**src/rtl/ms_cfg_ctrl_pkg.sv**
```systemverilog
// Shared types and constants for the config word assembler.
// Bundles the FIFO word type, status bit positions and reset values.
package ms_cfg_ctrl_pkg;

  typedef struct packed {
    logic [3:0]  addr;
    logic [15:0] data;
  } cfg_word_t;

  typedef enum logic {
    S_LO,
    S_HI
  } asm_state_t;

  localparam int STS_OVF    = 7;
  localparam int STS_SELERR = 6;
  localparam int STS_BUSY   = 5;

  localparam logic [3:0]  rst_config_addr  = '0;
  localparam logic [15:0] rst_config_data  = '0;
  localparam logic [7:0]  rst_sl_send_data = '0;

endpackage

```
**src/rtl/ms_cfg_word_assembler_if.sv**
```systemverilog
// Master byte bus, status return and target word handshake.
// The DUT side uses the slave modport.
interface ms_cfg_word_assembler_if;
  logic [7:0]  ma_send_data;
  logic [3:0]  ma_sel;
  logic        ma_enable;
  logic        clr_status;
  logic        config_ready;
  logic        config_valid;
  logic [3:0]  config_addr;
  logic [15:0] config_data;
  logic [7:0]  sl_send_data;

  modport master (
    output ma_send_data,
    output ma_sel,
    output ma_enable,
    output clr_status,
    output config_ready,
    input  config_valid,
    input  config_addr,
    input  config_data,
    input  sl_send_data
  );

  modport slave (
    input  ma_send_data,
    input  ma_sel,
    input  ma_enable,
    input  clr_status,
    input  config_ready,
    output config_valid,
    output config_addr,
    output config_data,
    output sl_send_data
  );
endinterface

```
**src/rtl/ms_cfg_word_fifo.sv**
```systemverilog
// Word FIFO for assembled config words.
// Pointers carry an extra MSB to tell full from empty.
module ms_cfg_word_fifo
  import ms_cfg_ctrl_pkg::*;
#(
  parameter  int DEPTH = 4,
  localparam int AW    = $clog2(DEPTH)
) (
  input  logic      clk,
  input  logic      rst,
  input  logic      push,
  input  logic      pop,
  input  cfg_word_t din,
  output cfg_word_t head,
  output logic      full,
  output logic      empty,
  output logic [AW:0] count
);

  cfg_word_t   mem [DEPTH];
  logic [AW:0] wr_ptr;
  logic [AW:0] rd_ptr;

  assign count = wr_ptr - rd_ptr;
  assign empty = (wr_ptr == rd_ptr);
  assign full  = (wr_ptr[AW] != rd_ptr[AW]) &&
                 (wr_ptr[AW-1:0] == rd_ptr[AW-1:0]);
  assign head  = mem[rd_ptr[AW-1:0]];

  // Memory is reset so the head reads zero straight out of reset.
  always_ff @(posedge clk or posedge rst) begin
    if (rst) begin
      wr_ptr <= '0;
      rd_ptr <= '0;
      for (int i = 0; i < DEPTH; i++) begin
        mem[i] <= '{addr: rst_config_addr,
                    data: rst_config_data};
      end
    end else begin
      if (push) begin
        mem[wr_ptr[AW-1:0]] <= din;
        wr_ptr <= wr_ptr + 1'b1;
      end
      if (pop) begin
        rd_ptr <= rd_ptr + 1'b1;
      end
    end
  end

endmodule

```
**src/rtl/ms_cfg_word_assembler.sv**
```systemverilog
// Pairs master bytes into 16-bit config words and buffers them.
// Optional err_cnt output is enabled by MS_CFG_ERR_CNT_EN.
module ms_cfg_word_assembler
  import ms_cfg_ctrl_pkg::*;
#(
  parameter int FIFO_DEPTH = 4
) (
  input  logic clk,
  input  logic rst,
  ms_cfg_word_assembler_if.slave bus
`ifdef MS_CFG_ERR_CNT_EN
  ,
  output logic [7:0] err_cnt
`endif
);

  localparam int AW = $clog2(FIFO_DEPTH);

  asm_state_t  state;
  logic [7:0]  lo_q;
  logic [3:0]  sel_q;
  logic        ovf;
  logic        sel_err;
  logic [7:0]  sts_q;

  cfg_word_t   head;
  logic        full;
  logic        empty;
  logic [AW:0] count;

  logic        lo_take;
  logic        hi_hit;
  logic        sel_miss;
  logic        pop;
  logic        push;
  logic        drop;
  logic        ovf_d;
  logic        sel_err_d;
  logic        busy_d;
  logic [4:0]  cnt_d;
  logic [7:0]  sts_d;

  always_comb begin
    lo_take   = (state == S_LO) && bus.ma_enable;
    hi_hit    = (state == S_HI) && bus.ma_enable &&
                (bus.ma_sel == sel_q);
    sel_miss  = (state == S_HI) && bus.ma_enable &&
                (bus.ma_sel != sel_q);
    pop       = !empty && bus.config_ready;
    // A pop in the same edge frees a slot for a push into a full FIFO.
    push      = hi_hit && (!full || pop);
    drop      = hi_hit && !push;
    ovf_d     = drop || (ovf && !bus.clr_status);
    sel_err_d = sel_miss || (sel_err && !bus.clr_status);
    busy_d    = lo_take || ((state == S_HI) && !hi_hit);
    cnt_d     = 5'(count) + 5'(push) - 5'(pop);
    sts_d     = {3'b000, cnt_d};
    sts_d[STS_OVF]    = ovf_d;
    sts_d[STS_SELERR] = sel_err_d;
    sts_d[STS_BUSY]   = busy_d;
  end

  always_ff @(posedge clk or posedge rst) begin
    if (rst) begin
      state   <= S_LO;
      lo_q    <= '0;
      sel_q   <= '0;
      ovf     <= 1'b0;
      sel_err <= 1'b0;
      sts_q   <= rst_sl_send_data;
    end else begin
      ovf     <= ovf_d;
      sel_err <= sel_err_d;
      sts_q   <= sts_d;
      unique case (1'b1)
        lo_take, sel_miss: begin
          lo_q  <= bus.ma_send_data;
          sel_q <= bus.ma_sel;
          state <= S_HI;
        end
        hi_hit: begin
          state <= S_LO;
        end
        default: ;
      endcase
    end
  end

  ms_cfg_word_fifo #(
    .DEPTH (FIFO_DEPTH)
  ) u_fifo (
    .clk   (clk),
    .rst   (rst),
    .push  (push),
    .pop   (pop),
    .din   ('{addr: sel_q,
              data: {bus.ma_send_data, lo_q}}),
    .head  (head),
    .full  (full),
    .empty (empty),
    .count (count)
  );

  assign bus.config_valid = !empty;
  assign bus.config_addr  = head.addr;
  assign bus.config_data  = head.data;
  assign bus.sl_send_data = sts_q;

`ifdef MS_CFG_ERR_CNT_EN
  logic err_inc;
  assign err_inc = sel_miss || drop;

  always_ff @(posedge clk or posedge rst) begin
    if (rst) begin
      err_cnt <= '0;
    end else if (err_inc) begin
      if (bus.clr_status) begin
        err_cnt <= 8'd1;
      end else if (err_cnt != 8'hFF) begin
        err_cnt <= err_cnt + 8'd1;
      end
    end else if (bus.clr_status) begin
      err_cnt <= '0;
    end
  end
`endif

endmodule
```
**src/flat_wrapper.sv**
```systemverilog
// flat-port wrapper written by rule: the top's interface ports become plain ports
module ms_cfg_word_assembler_flat import ms_cfg_ctrl_pkg::*;
#(
  parameter int FIFO_DEPTH = 4
)
  (clk, rst, bus_ma_send_data, bus_ma_sel, bus_ma_enable, bus_clr_status, bus_config_ready, bus_config_valid, bus_config_addr, bus_config_data, bus_sl_send_data);
  ms_cfg_word_assembler_if bus_i ();
  input  logic clk;
  input  logic rst;
  input wire logic [$bits(bus_i.ma_send_data)-1:0] bus_ma_send_data;
  input wire logic [$bits(bus_i.ma_sel)-1:0] bus_ma_sel;
  input wire logic [$bits(bus_i.ma_enable)-1:0] bus_ma_enable;
  input wire logic [$bits(bus_i.clr_status)-1:0] bus_clr_status;
  input wire logic [$bits(bus_i.config_ready)-1:0] bus_config_ready;
  output wire logic [$bits(bus_i.config_valid)-1:0] bus_config_valid;
  output wire logic [$bits(bus_i.config_addr)-1:0] bus_config_addr;
  output wire logic [$bits(bus_i.config_data)-1:0] bus_config_data;
  output wire logic [$bits(bus_i.sl_send_data)-1:0] bus_sl_send_data;
  assign bus_i.ma_send_data = bus_ma_send_data;
  assign bus_i.ma_sel = bus_ma_sel;
  assign bus_i.ma_enable = bus_ma_enable;
  assign bus_i.clr_status = bus_clr_status;
  assign bus_i.config_ready = bus_config_ready;
  assign bus_config_valid = bus_i.config_valid;
  assign bus_config_addr = bus_i.config_addr;
  assign bus_config_data = bus_i.config_data;
  assign bus_sl_send_data = bus_i.sl_send_data;
  ms_cfg_word_assembler #(.FIFO_DEPTH(FIFO_DEPTH)) u_core (.clk(clk), .rst(rst), .bus(bus_i));
endmodule
```
**config.mk**
```make
export PLATFORM = ihp-sg13g2
export DESIGN_NAME = ms_cfg_word_assembler_flat
export DESIGN_NICKNAME = d
export VERILOG_FILES = /design/src/rtl/ms_cfg_ctrl_pkg.sv /design/src/rtl/ms_cfg_word_assembler_if.sv /design/src/rtl/ms_cfg_word_fifo.sv /design/src/rtl/ms_cfg_word_assembler.sv /design/src/flat_wrapper.sv
export SDC_FILE = /design/constraint.sdc
export NUM_CORES = 1
export LEC_CHECK = 0
export BUFFER_PORTS_ARGS = -buffer_cell sg13g2_buf_2
export CAP_MARGIN = 20
export CORE_ASPECT_RATIO = 0.8
export CORE_UTILIZATION = 60
export CTS_CLUSTER_DIAMETER = 40
export CTS_CLUSTER_SIZE = 4
export DETAILED_ROUTE_END_ITERATION = 7
export GPL_ROUTABILITY_DRIVEN = 0
export PLACE_DENSITY = 0.84
export SYNTH_ARGS = -nofsm -noshare
export SYNTH_HDL_FRONTEND = slang
export SYNTH_SLANG_ARGS = --single-unit
```
**constraint.sdc**
```tcl
create_clock -name clk -period 4.9 [get_ports clk]
set_input_delay 0.735 -clock clk [delete_from_list [all_inputs] [get_ports clk]]
set_output_delay 0.735 -clock clk [all_outputs]
set_load 0.005 [all_outputs]
```
==> impl_metrics.json, run 1 <==
{
  "status": "finished with violations",
  "violations": "max-fanout violations",
  "htreeDepth": 4,
  "cts_tree": "done",
  "yosysWarnings": 1,
  "max-vdd-ir-drop_uv": 2330,
  "hold_viol": 0,
  "synthCells": 326,
  "die_w_um": 171,
  "fin_setup_tns_ns": 0,
  "clock_path_buffers": 2,
  "drtIter0Drc": 164,
  "clkSinkCount": 106,
  "wl_metal2_um": 7180,
  "cpMostUsedCell": "buf_1",
  "worst-path-buf-inv": 4,
  "synth_cell_types": 29,
  "holdBufCountCts": 0,
  "grt_start_max_net_pins": 17,
  "max_cap_violations": 0,
  "final_nets": 410,
  "syn_avg_cell_area_um2": 27.1,
  "r2r_slack_ns": 2.81,
  "antenna_found_initial": 0,
  "finalWirelength_um": 13200,
  "final_common_cell": "dfrbpq_1",
  "hpwl_um": 9520,
  "cts_buffers": 17,
  "wl_per_cell_um": 33.3,
  "slowest_delay_ns": 0.32,
  "diodes": 0,
  "rsz0062_at_grt": "false",
  "grt_pass1_vias": 3016,
  "placed_cells": 374,
  "top_layer_used": "Metal4",
  "path_cells": "buf_1 -> buf_1 -> buf_1 -> mux4_1 -> buf_2",
  "core_um2": 14300,
  "post-cts-setup-buffers": 0,
  "cp_data_arrival_time_ns": 1.92,
  "rows": 28,
  "dieArea_um2": 24500,
  "fmax_mhz": 377,
  "yosysSeqAreaShare_pct": 58.9,
  "ys_ff_latch": 106,
  "hold-worst-slack_ns": 0.286,
  "layout.cells.non_filler": 397,
  "critPathKind": "register to output pin",
  "endpoint": "bus_config_data[13]",
  "floorplan.initialDensity_pct": 61.8,
  "grt_usage_pct": 7.59,
  "fillerInstances": 611,
  "portBuffers": 44,
  "cellLeakagePower_nw": 363,
  "critPathLaunchType": "register",
  "min_period_ns": 2.66,
  "layout_common_cells": "dfrbpq_1, mux2_1, buf_2, buf_1, mux4_1",
  "drive_gt1_share_pct": 15.9,
  "maxSlewHeadroom_pct": 74.2,
  "grt_pass1_wl_um": 20800,
  "drv_fanout": 1,
  "hold_path.class": "register to register",
  "clk_root_buffer_cell": "buf_4",
  "num_vias": 2733,
  "rr_endpoint": "u_core.u_fifo.mem[24]",
  "cpMaxStageDelayCell": "buf_1",
  "setup_viol": 0,
  "drc_errors": 0,
  "dr.pass1.iters": 4,
  "r2r_cells": 7,
  "startpoint": "u_core.u_fifo.rd_ptr[1]",
  "via_per_inst": 6.88,
  "worstPathMaxFanout": 8,
  "cts_resized": 0,
  "worstMarginPinSlew_ns": 0.647,
  "dieHeight_um": 143,
  "ant_nets": 0,
  "end_kind": "output pin",
  "metal4RoutedLength_um": 104,
  "syn-cell-area_um2": 8820,
  "place_area_um2": 9110,
  "clock_latency_ns": 0.34,
  "required_ns": 4.16,
  "power_density_nw_per_um2": 286,
  "syn_nets": 343,
  "cpLargestDelayFamily": "buffers and inverters",
  "fin_crit_sh_pct": 54.2,
  "drv_slew": 0,
  "worstReg2RegStart": "u_core.sel_q[0]",
  "clkTransAtPathRegs_ns": 0.04,
  "grt-ovfl-total": 0,
  "syn2layout_area_growth_pct": 8.04,
  "finClkSkew_ns": 0.00672,
  "tap_cells": 0,
  "ios": 46,
  "fin_area_um2": 9530,
  "crit_cells": 5,
  "wl_metal3_um": 5940
}
worst reg2reg max path: stages, from the launching register on:
cell	delay (ns)
dfrbpq_1	0.27
xnor2_1	0.14
nand4_1	0.26
nor3_2	0.23
nand3b_1	0.39
buf_1	0.26
buf_1	0.23
mux2_1	0.19
how the worst min path moves through the flow:
stage	startpoint	end	slack (ns)	cells after the start
after floorplan	u_core.bus.sl_send_data[6]	u_core.bus.sl_send_data[6]	0.26	2
after global placement	u_core.u_fifo.wr_ptr[2]	u_core.u_fifo.wr_ptr[2]	0.28	1
after detailed placement	u_core.u_fifo.wr_ptr[2]	u_core.u_fifo.wr_ptr[2]	0.28	1
after CTS	u_core.u_fifo.wr_ptr[2]	u_core.u_fifo.wr_ptr[2]	0.29	1
after global routing	u_core.u_fifo.rd_ptr[2]	u_core.u_fifo.rd_ptr[2]	0.32	1
final	u_core.u_fifo.wr_ptr[2]	u_core.u_fifo.wr_ptr[2]	0.29	1
metal layers:
metal | GRT usage [%] | up-vias
Metal5 | 0 | -
Metal1 | - | 1408
Metal4 | 0 | 0
Metal2 | 19.5 | 1298
Metal3 | 11.8 | 27
Yosys cell counts:
library cell  number  area share, %
a21o_1             1           0.14
a21oi_1            7           0.72
a22oi_1            1           0.12
and2_1             3           0.31
and3_1             1           0.14
and4_1             1           0.16
buf_1             12           0.99
buf_2              8           0.82
buf_4              2           0.33
buf_8              7            1.9
dfrbpq_1         106             59
inv_1              6           0.37
mux2_1            96             20
mux4_1            20            8.6
nand2_1            5           0.41
nand2b_1           4           0.41
nand3_1            2           0.21
nand3b_1           1           0.14
nand4_1            1           0.12
nor2_1             8           0.66
nor2b_1            3           0.31
nor3_1             4           0.41
nor3_2             1           0.19
nor4_1             1           0.12
nor4_2             1           0.25
o21ai_1            5           0.51
tielo              1          0.082
xnor2_1           12            2.0
xor2_1             6           0.99
through the flow:
step | setup slack (ns) | utilization [%] | total power, mW
finish | 2.24 | 66.8 | 2.72
global placement | 2.41 | 63.8 | 2.27
detailed placement | 2.33 | 63.8 | 2.28
CTS | 2.26 | 66.8 | 2.74
floorplan | 2.14 | - | 2.11
global route | 2.13 | 66.8 | 2.83
logic make-up (layout without fill, tap and decap cells):
group           count (synthesis)  count (layout)  share of synthesized area (%)
mux                           116             116                           28.4
flops                         106             106                           58.9
simple gates                   36              36                           3.85
buf+inv                        35             106                           4.38
xor+xnor                       18              18                           2.96
compound gates                 14              14                           1.50
other cells                     1               1                         0.0823
power by group:
group	switching [mW]	internal, mW
Sequential	0.0982	1.50
Clock	0.201	0.250
Combinational	0.254	0.416
Total	0.553	2.17
cell type report:
class / count / area [µm²] / area share (%)
Sequential cell: 106 / 5190 / 54.5
Multi-Input combinational cell: 184 / 3240 / 34.0
Timing Repair Buffer: 77 / 639 / 6.70
Clock buffer: 17 / 392 / 4.11
Clock inverter: 6 / 32.7 / 0.343
Inverter: 6 / 32.7 / 0.343
Tie cell: 1 / 7.26 / 0.0761
state kept, by name, indices dropped and copies added, names as in the netlist:
name,flops
u_core.state,1
u_core.u_fifo.wr_ptr,3
u_core.u_fifo.rd_ptr,3
u_core.sel_q,4
u_core.bus.sl_send_data,6
u_core.lo_q,8
u_core.u_fifo.mem,80
u_core.ovf,1
(Power assumes the default switching activity.)
==> inputs of run 2 (changes only) <==
CORE_UTILIZATION = 58   (was 60)
PLACE_DENSITY = 0.81   (was 0.84)
clock period = 2.72 ns   (was 4.9 ns; I/O delays follow)
==> run 2 against run 1 <==
  * The flow still finishes with violations (max-fanout violations)
  * Non-clock buffer count is 2 lower
  * Total power grew 80%
  * Clock-buffer cell count unchanged
  * Flip-flop and latch count is the same
  * Final area fell by 0.13%
  * Final cell count down 0.50%
  * Register-to-register slack got worse by 1.9 ns
==> impl_metrics.json, run 2 (same netlist as run 1, synthesis figures left out) <==
{
  "wl_per_cell_um": 34.1,
  "fin_util_pct": 65.5,
  "dieHeight_um": 145,
  "status": "finished with violations",
  "final_common_cell": "dfrbpq_1",
  "cp_data_arrival_time_ns": 1.71,
  "critPathKind": "register to output pin",
  "top_register": "u_core.u_fifo.mem",
  "hold_viol": 0,
  "cts_tree": "done",
  "drtIter0Drc": 129,
  "grt_start_max_net_pins": 17,
  "ant_nets": 0,
  "drv_slew": 0,
  "ios": 46,
  "clk_root_buffer_cell": "buf_4",
  "clock_path_buffers": 2,
  "htreeDepth": 4,
  "fin_crit_sh_pct": 77.8,
  "core_um2": 14500,
  "syn2layout_area_growth_pct": 7.90,
  "grt_pass1_wl_um": 21300,
  "clkSinkCount": 106,
  "layout_common_cells": "dfrbpq_1, mux2_1, buf_2, buf_1, mux4_1",
  "hold-worst-slack_ns": 0.264,
  "clock_latency_ns": 0.34,
  "dieArea_um2": 25100,
  "drv_fanout": 1,
  "antenna_found_initial": 0,
  "grt_usage_pct": 7.42,
  "fmax_mhz": 472,
  "fin_setup_tns_ns": 0,
  "hold_path.class": "input port to register",
  "cts_resized": 0,
  "tap_cells": 0,
  "power_density_nw_per_um2": 516,
  "holdBufCountCts": 0,
  "via_per_inst": 6.95,
  "worstMarginPinSlew_ns": 0.642,
  "portBuffers": 44,
  "maxSlewHeadroom_pct": 74.4,
  "rsz0062_at_grt": "false",
  "diodes": 0,
  "end_kind": "output pin",
  "cts_buffers": 17,
  "die_w_um": 173,
  "drc_errors": 0,
  "finalWirelength_um": 13500,
  "clkTransAtPathRegs_ns": 0.04,
  "hpwl_um": 9870,
  "r2r_slack_ns": 0.87,
  "violations": "max-fanout violations",
  "rows": 28,
  "critPathLaunchType": "register",
  "finClkSkew_ns": 0.00465,
  "drive_gt1_share_pct": 16.2,
  "post-cts-setup-buffers": 0,
  "final_nets": 408,
  "grt_pass1_vias": 3037,
  "required_ns": 2.31,
  "dr.pass1.iters": 4,
  "floorplan.initialDensity_pct": 60.7,
  "worstPathMaxFanout": 8,
  "grt-ovfl-total": 0,
  "largest_reg_flops": 80,
  "max-vdd-ir-drop_uv": 3900,
  "cellLeakagePower_nw": 382,
  "setup_viol": 0,
  "max_cap_violations": 0,
  "min_period_ns": 2.12,
  "num_vias": 2746
}
[run 2: path summary, 6_finish.rpt]
path | from | end | depth (start not counted)
worst max register to register | u_core.sel_q[2] | u_core.u_fifo.mem[4] | 6
worst min register to register | u_core.u_fifo.wr_ptr[2] | u_core.u_fifo.wr_ptr[2] | 1
min in group asynchronous | rst | u_core.lo_q[4] | 2
worst max-delay path | u_core.u_fifo.rd_ptr[1] | bus_config_data[14] | 4
worst min-delay path | bus_clr_status | u_core.ovf | 3
max in group asynchronous | rst | u_core.bus.sl_send_data[1] | 5
[run 2: per-stage QoR]
stage | worst slack (ns) | power, mW | cell area (µm²) | instances
after CTS | 0.586 | 4.94 | 9520 | 395
after floorplan | 0.282 | 3.81 | 8820 | 326
after global placement | 0.745 | 4.09 | 9100 | 372
after global routing | 0.487 | 5.11 | 9520 | 395
final | 0.603 | 4.91 | 9520 | 395
after detailed placement | 0.693 | 4.13 | 9100 | 372
[run 2: report_power, final]
part | internal [mW] | switching (mW)
Clock | 0.451 | 0.361
Sequential | 2.71 | 0.186
Combinational | 0.748 | 0.453
[run 2: area by class of cell]
type	count	area, µm²
multi-input cells	184	3240
flip-flops and latches	106	5190
fillers	628	5010
clock inverters	6	32.7
inverters	6	32.7
clock buffers	17	392
repair buffers	75	626
tie cells	1	7.26
[run 2: metal layers]
layer | part of all wire, % | routed length, µm | track usage, %
Metal5 | 0 | 0 | 0
Metal2 | 53 | 7110 | 18.0
Metal3 | 46 | 6180 | 12.2
Metal4 | 1.4 | 188 | 0.144
[run 2: critical path, stage by stage (launching register included)]
cell and delay, ns:
dfrbpq_1 0.28, buf_1 0.36, buf_1 0.34, mux4_1 0.30, buf_2 0.09
==> inputs of run 3 (changes only) <==
clock period = 2.1 ns   (was 2.72 ns; I/O delays follow)
==> run 3 against run 2 <==
  * The flow still finishes with violations (max-fanout violations)
  * Clock-buffer cell count is the same
  * Register-to-register slack lost 0.50 ns
  * Sequential share of layout area shrank 0.36 points
  * Worst setup slack lost 0.35 ns
  * Final area grew 0.67%
  * Total power grew 30%
  * Critical path depth is the same
  * Flip-flop and latch count is the same
  * Core utilization grew 0.44 points
  * Global-route usage grew 0.16 points
  * Clock power grew 31%
  * Critical path type unchanged
  * Largest power group unchanged
==> impl_metrics.json, run 3 (same netlist as run 1, synthesis figures left out) <==
{
  "die_w_um": 173,
  "status": "finished with violations",
  "finClkSkew_ns": 0.00722,
  "layout_common_cells": "dfrbpq_1, mux2_1, buf_2, buf_1, mux4_1",
  "drtIter0Drc": 203,
  "place_area_um2": 9160,
  "final_nets": 415,
  "clock_latency_ns": 0.35,
  "tap_cells": 0,
  "combPwrFrac_pct": 24.7,
  "fin_setup_tns_ns": 0,
  "grt-ovfl-total": 0,
  "path_cells": "buf_1 -> buf_1 -> mux4_1 -> buf_2",
  "clock_path_buffers": 2,
  "drv_slew": 0,
  "syn2layout_area_growth_pct": 8.62,
  "num_vias": 2745,
  "ant_nets": 0,
  "placed_cells": 379,
  "cts_tree": "done",
  "cpMostUsedCell": "buf_1",
  "r2r_cells": 6,
  "dieHeight_um": 145,
  "critPathLaunchType": "register",
  "via_per_inst": 6.83,
  "diodes": 0,
  "r2r_slack_ns": 0.37,
  "post-cts-setup-buffers": 0,
  "worst-path-buf-inv": 3,
  "grt_usage_pct": 7.58,
  "worstPathMaxFanout": 7,
  "hold_viol": 0,
  "layout.cells.non_filler": 402,
  "required_ns": 1.78,
  "violations": "max-fanout violations",
  "seqPwrFrac_pct": 58.7,
  "min_period_ns": 1.85,
  "min_delay_path_depth": 3,
  "drive_gt1_share_pct": 17.7,
  "max_cap_violations": 0,
  "cts_resized": 0,
  "grt_pass1_wl_um": 21600,
  "ios": 46,
  "dr.pass1.iters": 4,
  "crit_cells": 4,
  "power_mw": 6.36,
  "worstMarginPinSlew_ns": 0.293,
  "intPower_mw": 5.07,
  "end_kind": "output pin",
  "cp_data_arrival_time_ns": 1.53,
  "cpMaxStageDelayCell": "mux4_1",
  "hpwl_um": 10000,
  "dieArea_um2": 25100,
  "wl_per_cell_um": 33.5,
  "critPathKind": "register to output pin",
  "power_density_nw_per_um2": 663,
  "cpLargestDelayFamily": "buffers and inverters",
  "hold_path.class": "input port to register",
  "cts_buffers": 17,
  "clk_root_buffer_cell": "buf_4",
  "p_sw_share_pct": 20.3,
  "grt_start_max_net_pins": 17,
  "antenna_found_initial": 0,
  "max-vdd-ir-drop_uv": 5630,
  "core_um2": 14500,
  "fin_crit_sh_pct": 88.0,
  "finalWirelength_um": 13500,
  "grt_pass1_vias": 3043,
  "maxSlewHeadroom_pct": 88.3,
  "clock_power_share_pct": 16.6,
  "clkSinkCount": 106,
  "rows": 28,
  "htreeDepth": 4,
  "fmax_mhz": 541,
  "largest_reg_flops": 80,
  "fin_area_um2": 9580,
  "cellLeakagePower_nw": 378,
  "floorplan.initialDensity_pct": 60.7,
  "holdBufCountCts": 0,
  "drv_fanout": 1,
  "clkTransAtPathRegs_ns": 0.04,
  "drc_errors": 0,
  "slowest_delay_ns": 0.32,
  "portBuffers": 44,
  "final_common_cell": "dfrbpq_1",
  "setup_viol": 0,
  "p_switching_mw": 1.29,
  "top_register": "u_core.u_fifo.mem",
  "rsz0062_at_grt": "false"
}
run 3: changes by cell type in the layout (fill, tap and decap cells not counted):
cell / delta
buf_1: +1
inv_2: +1
inv_1: -1
buf_2: +6
run 3: power groups by stage:
stage / clock network, mW / logic, mW / registers, mW
after floorplan: 0 / 1.25 / 3.67
after global placement: 0 / 1.56 / 3.74
after detailed placement: 0 / 1.58 / 3.77
after CTS: 1.07 / 1.59 / 3.74
after global routing: 1.14 / 1.71 / 3.78
final: 1.06 / 1.57 / 3.73
run 3: stage by stage:
step           setup WS [ns]  hold WS, ns  util [%]
2_1_floorplan          0.649        0.265         -
3_3_place_gp           0.376        0.281      63.0
3_5_place_dp           0.300        0.279      63.0
4_1_cts                0.225        0.159      66.0
5_1_grt                0.133        0.131      66.0
6_report               0.253        0.161      66.0
run 3: area by class of cell:
cell class | count | area, µm²
inverters | 6 | 34.5
flip-flops and latches | 106 | 5190
clock buffers | 17 | 392
repair buffers | 82 | 688
fillers | 623 | 4950
multi-input cells | 184 | 3240
clock inverters | 6 | 32.7
tie cells | 1 | 7.26
run 3: worst paths after layout:
check / to / from
min in group asynchronous: u_core.u_fifo.wr_ptr[1] / rst
min reg2reg: u_core.u_fifo.wr_ptr[2] / u_core.u_fifo.wr_ptr[2]
max reg2reg: u_core.u_fifo.mem[8] / u_core.sel_q[0]
max: bus_config_data[5] / u_core.u_fifo.rd_ptr[0]
max in group asynchronous: u_core.u_fifo.mem[55] / rst
min: u_core.ovf / bus_clr_status
run 3: metal layers:
metal / GRT usage, % / part of all wire (%) / wire [µm]
Metal5: 0 / 0 / 0
Metal3: 12.2 / 46 / 6180
Metal2: 18.9 / 53 / 7090
Metal4: 0 / 1.4 / 190
run 3: worst register-to-register path, stage delays in order (launching register included):
cell      delay [ns]
dfrbpq_1        0.26
xnor2_1         0.14
nand4_1         0.26
nor3_2          0.24
and3_1          0.31
buf_2           0.21
mux2_1          0.20
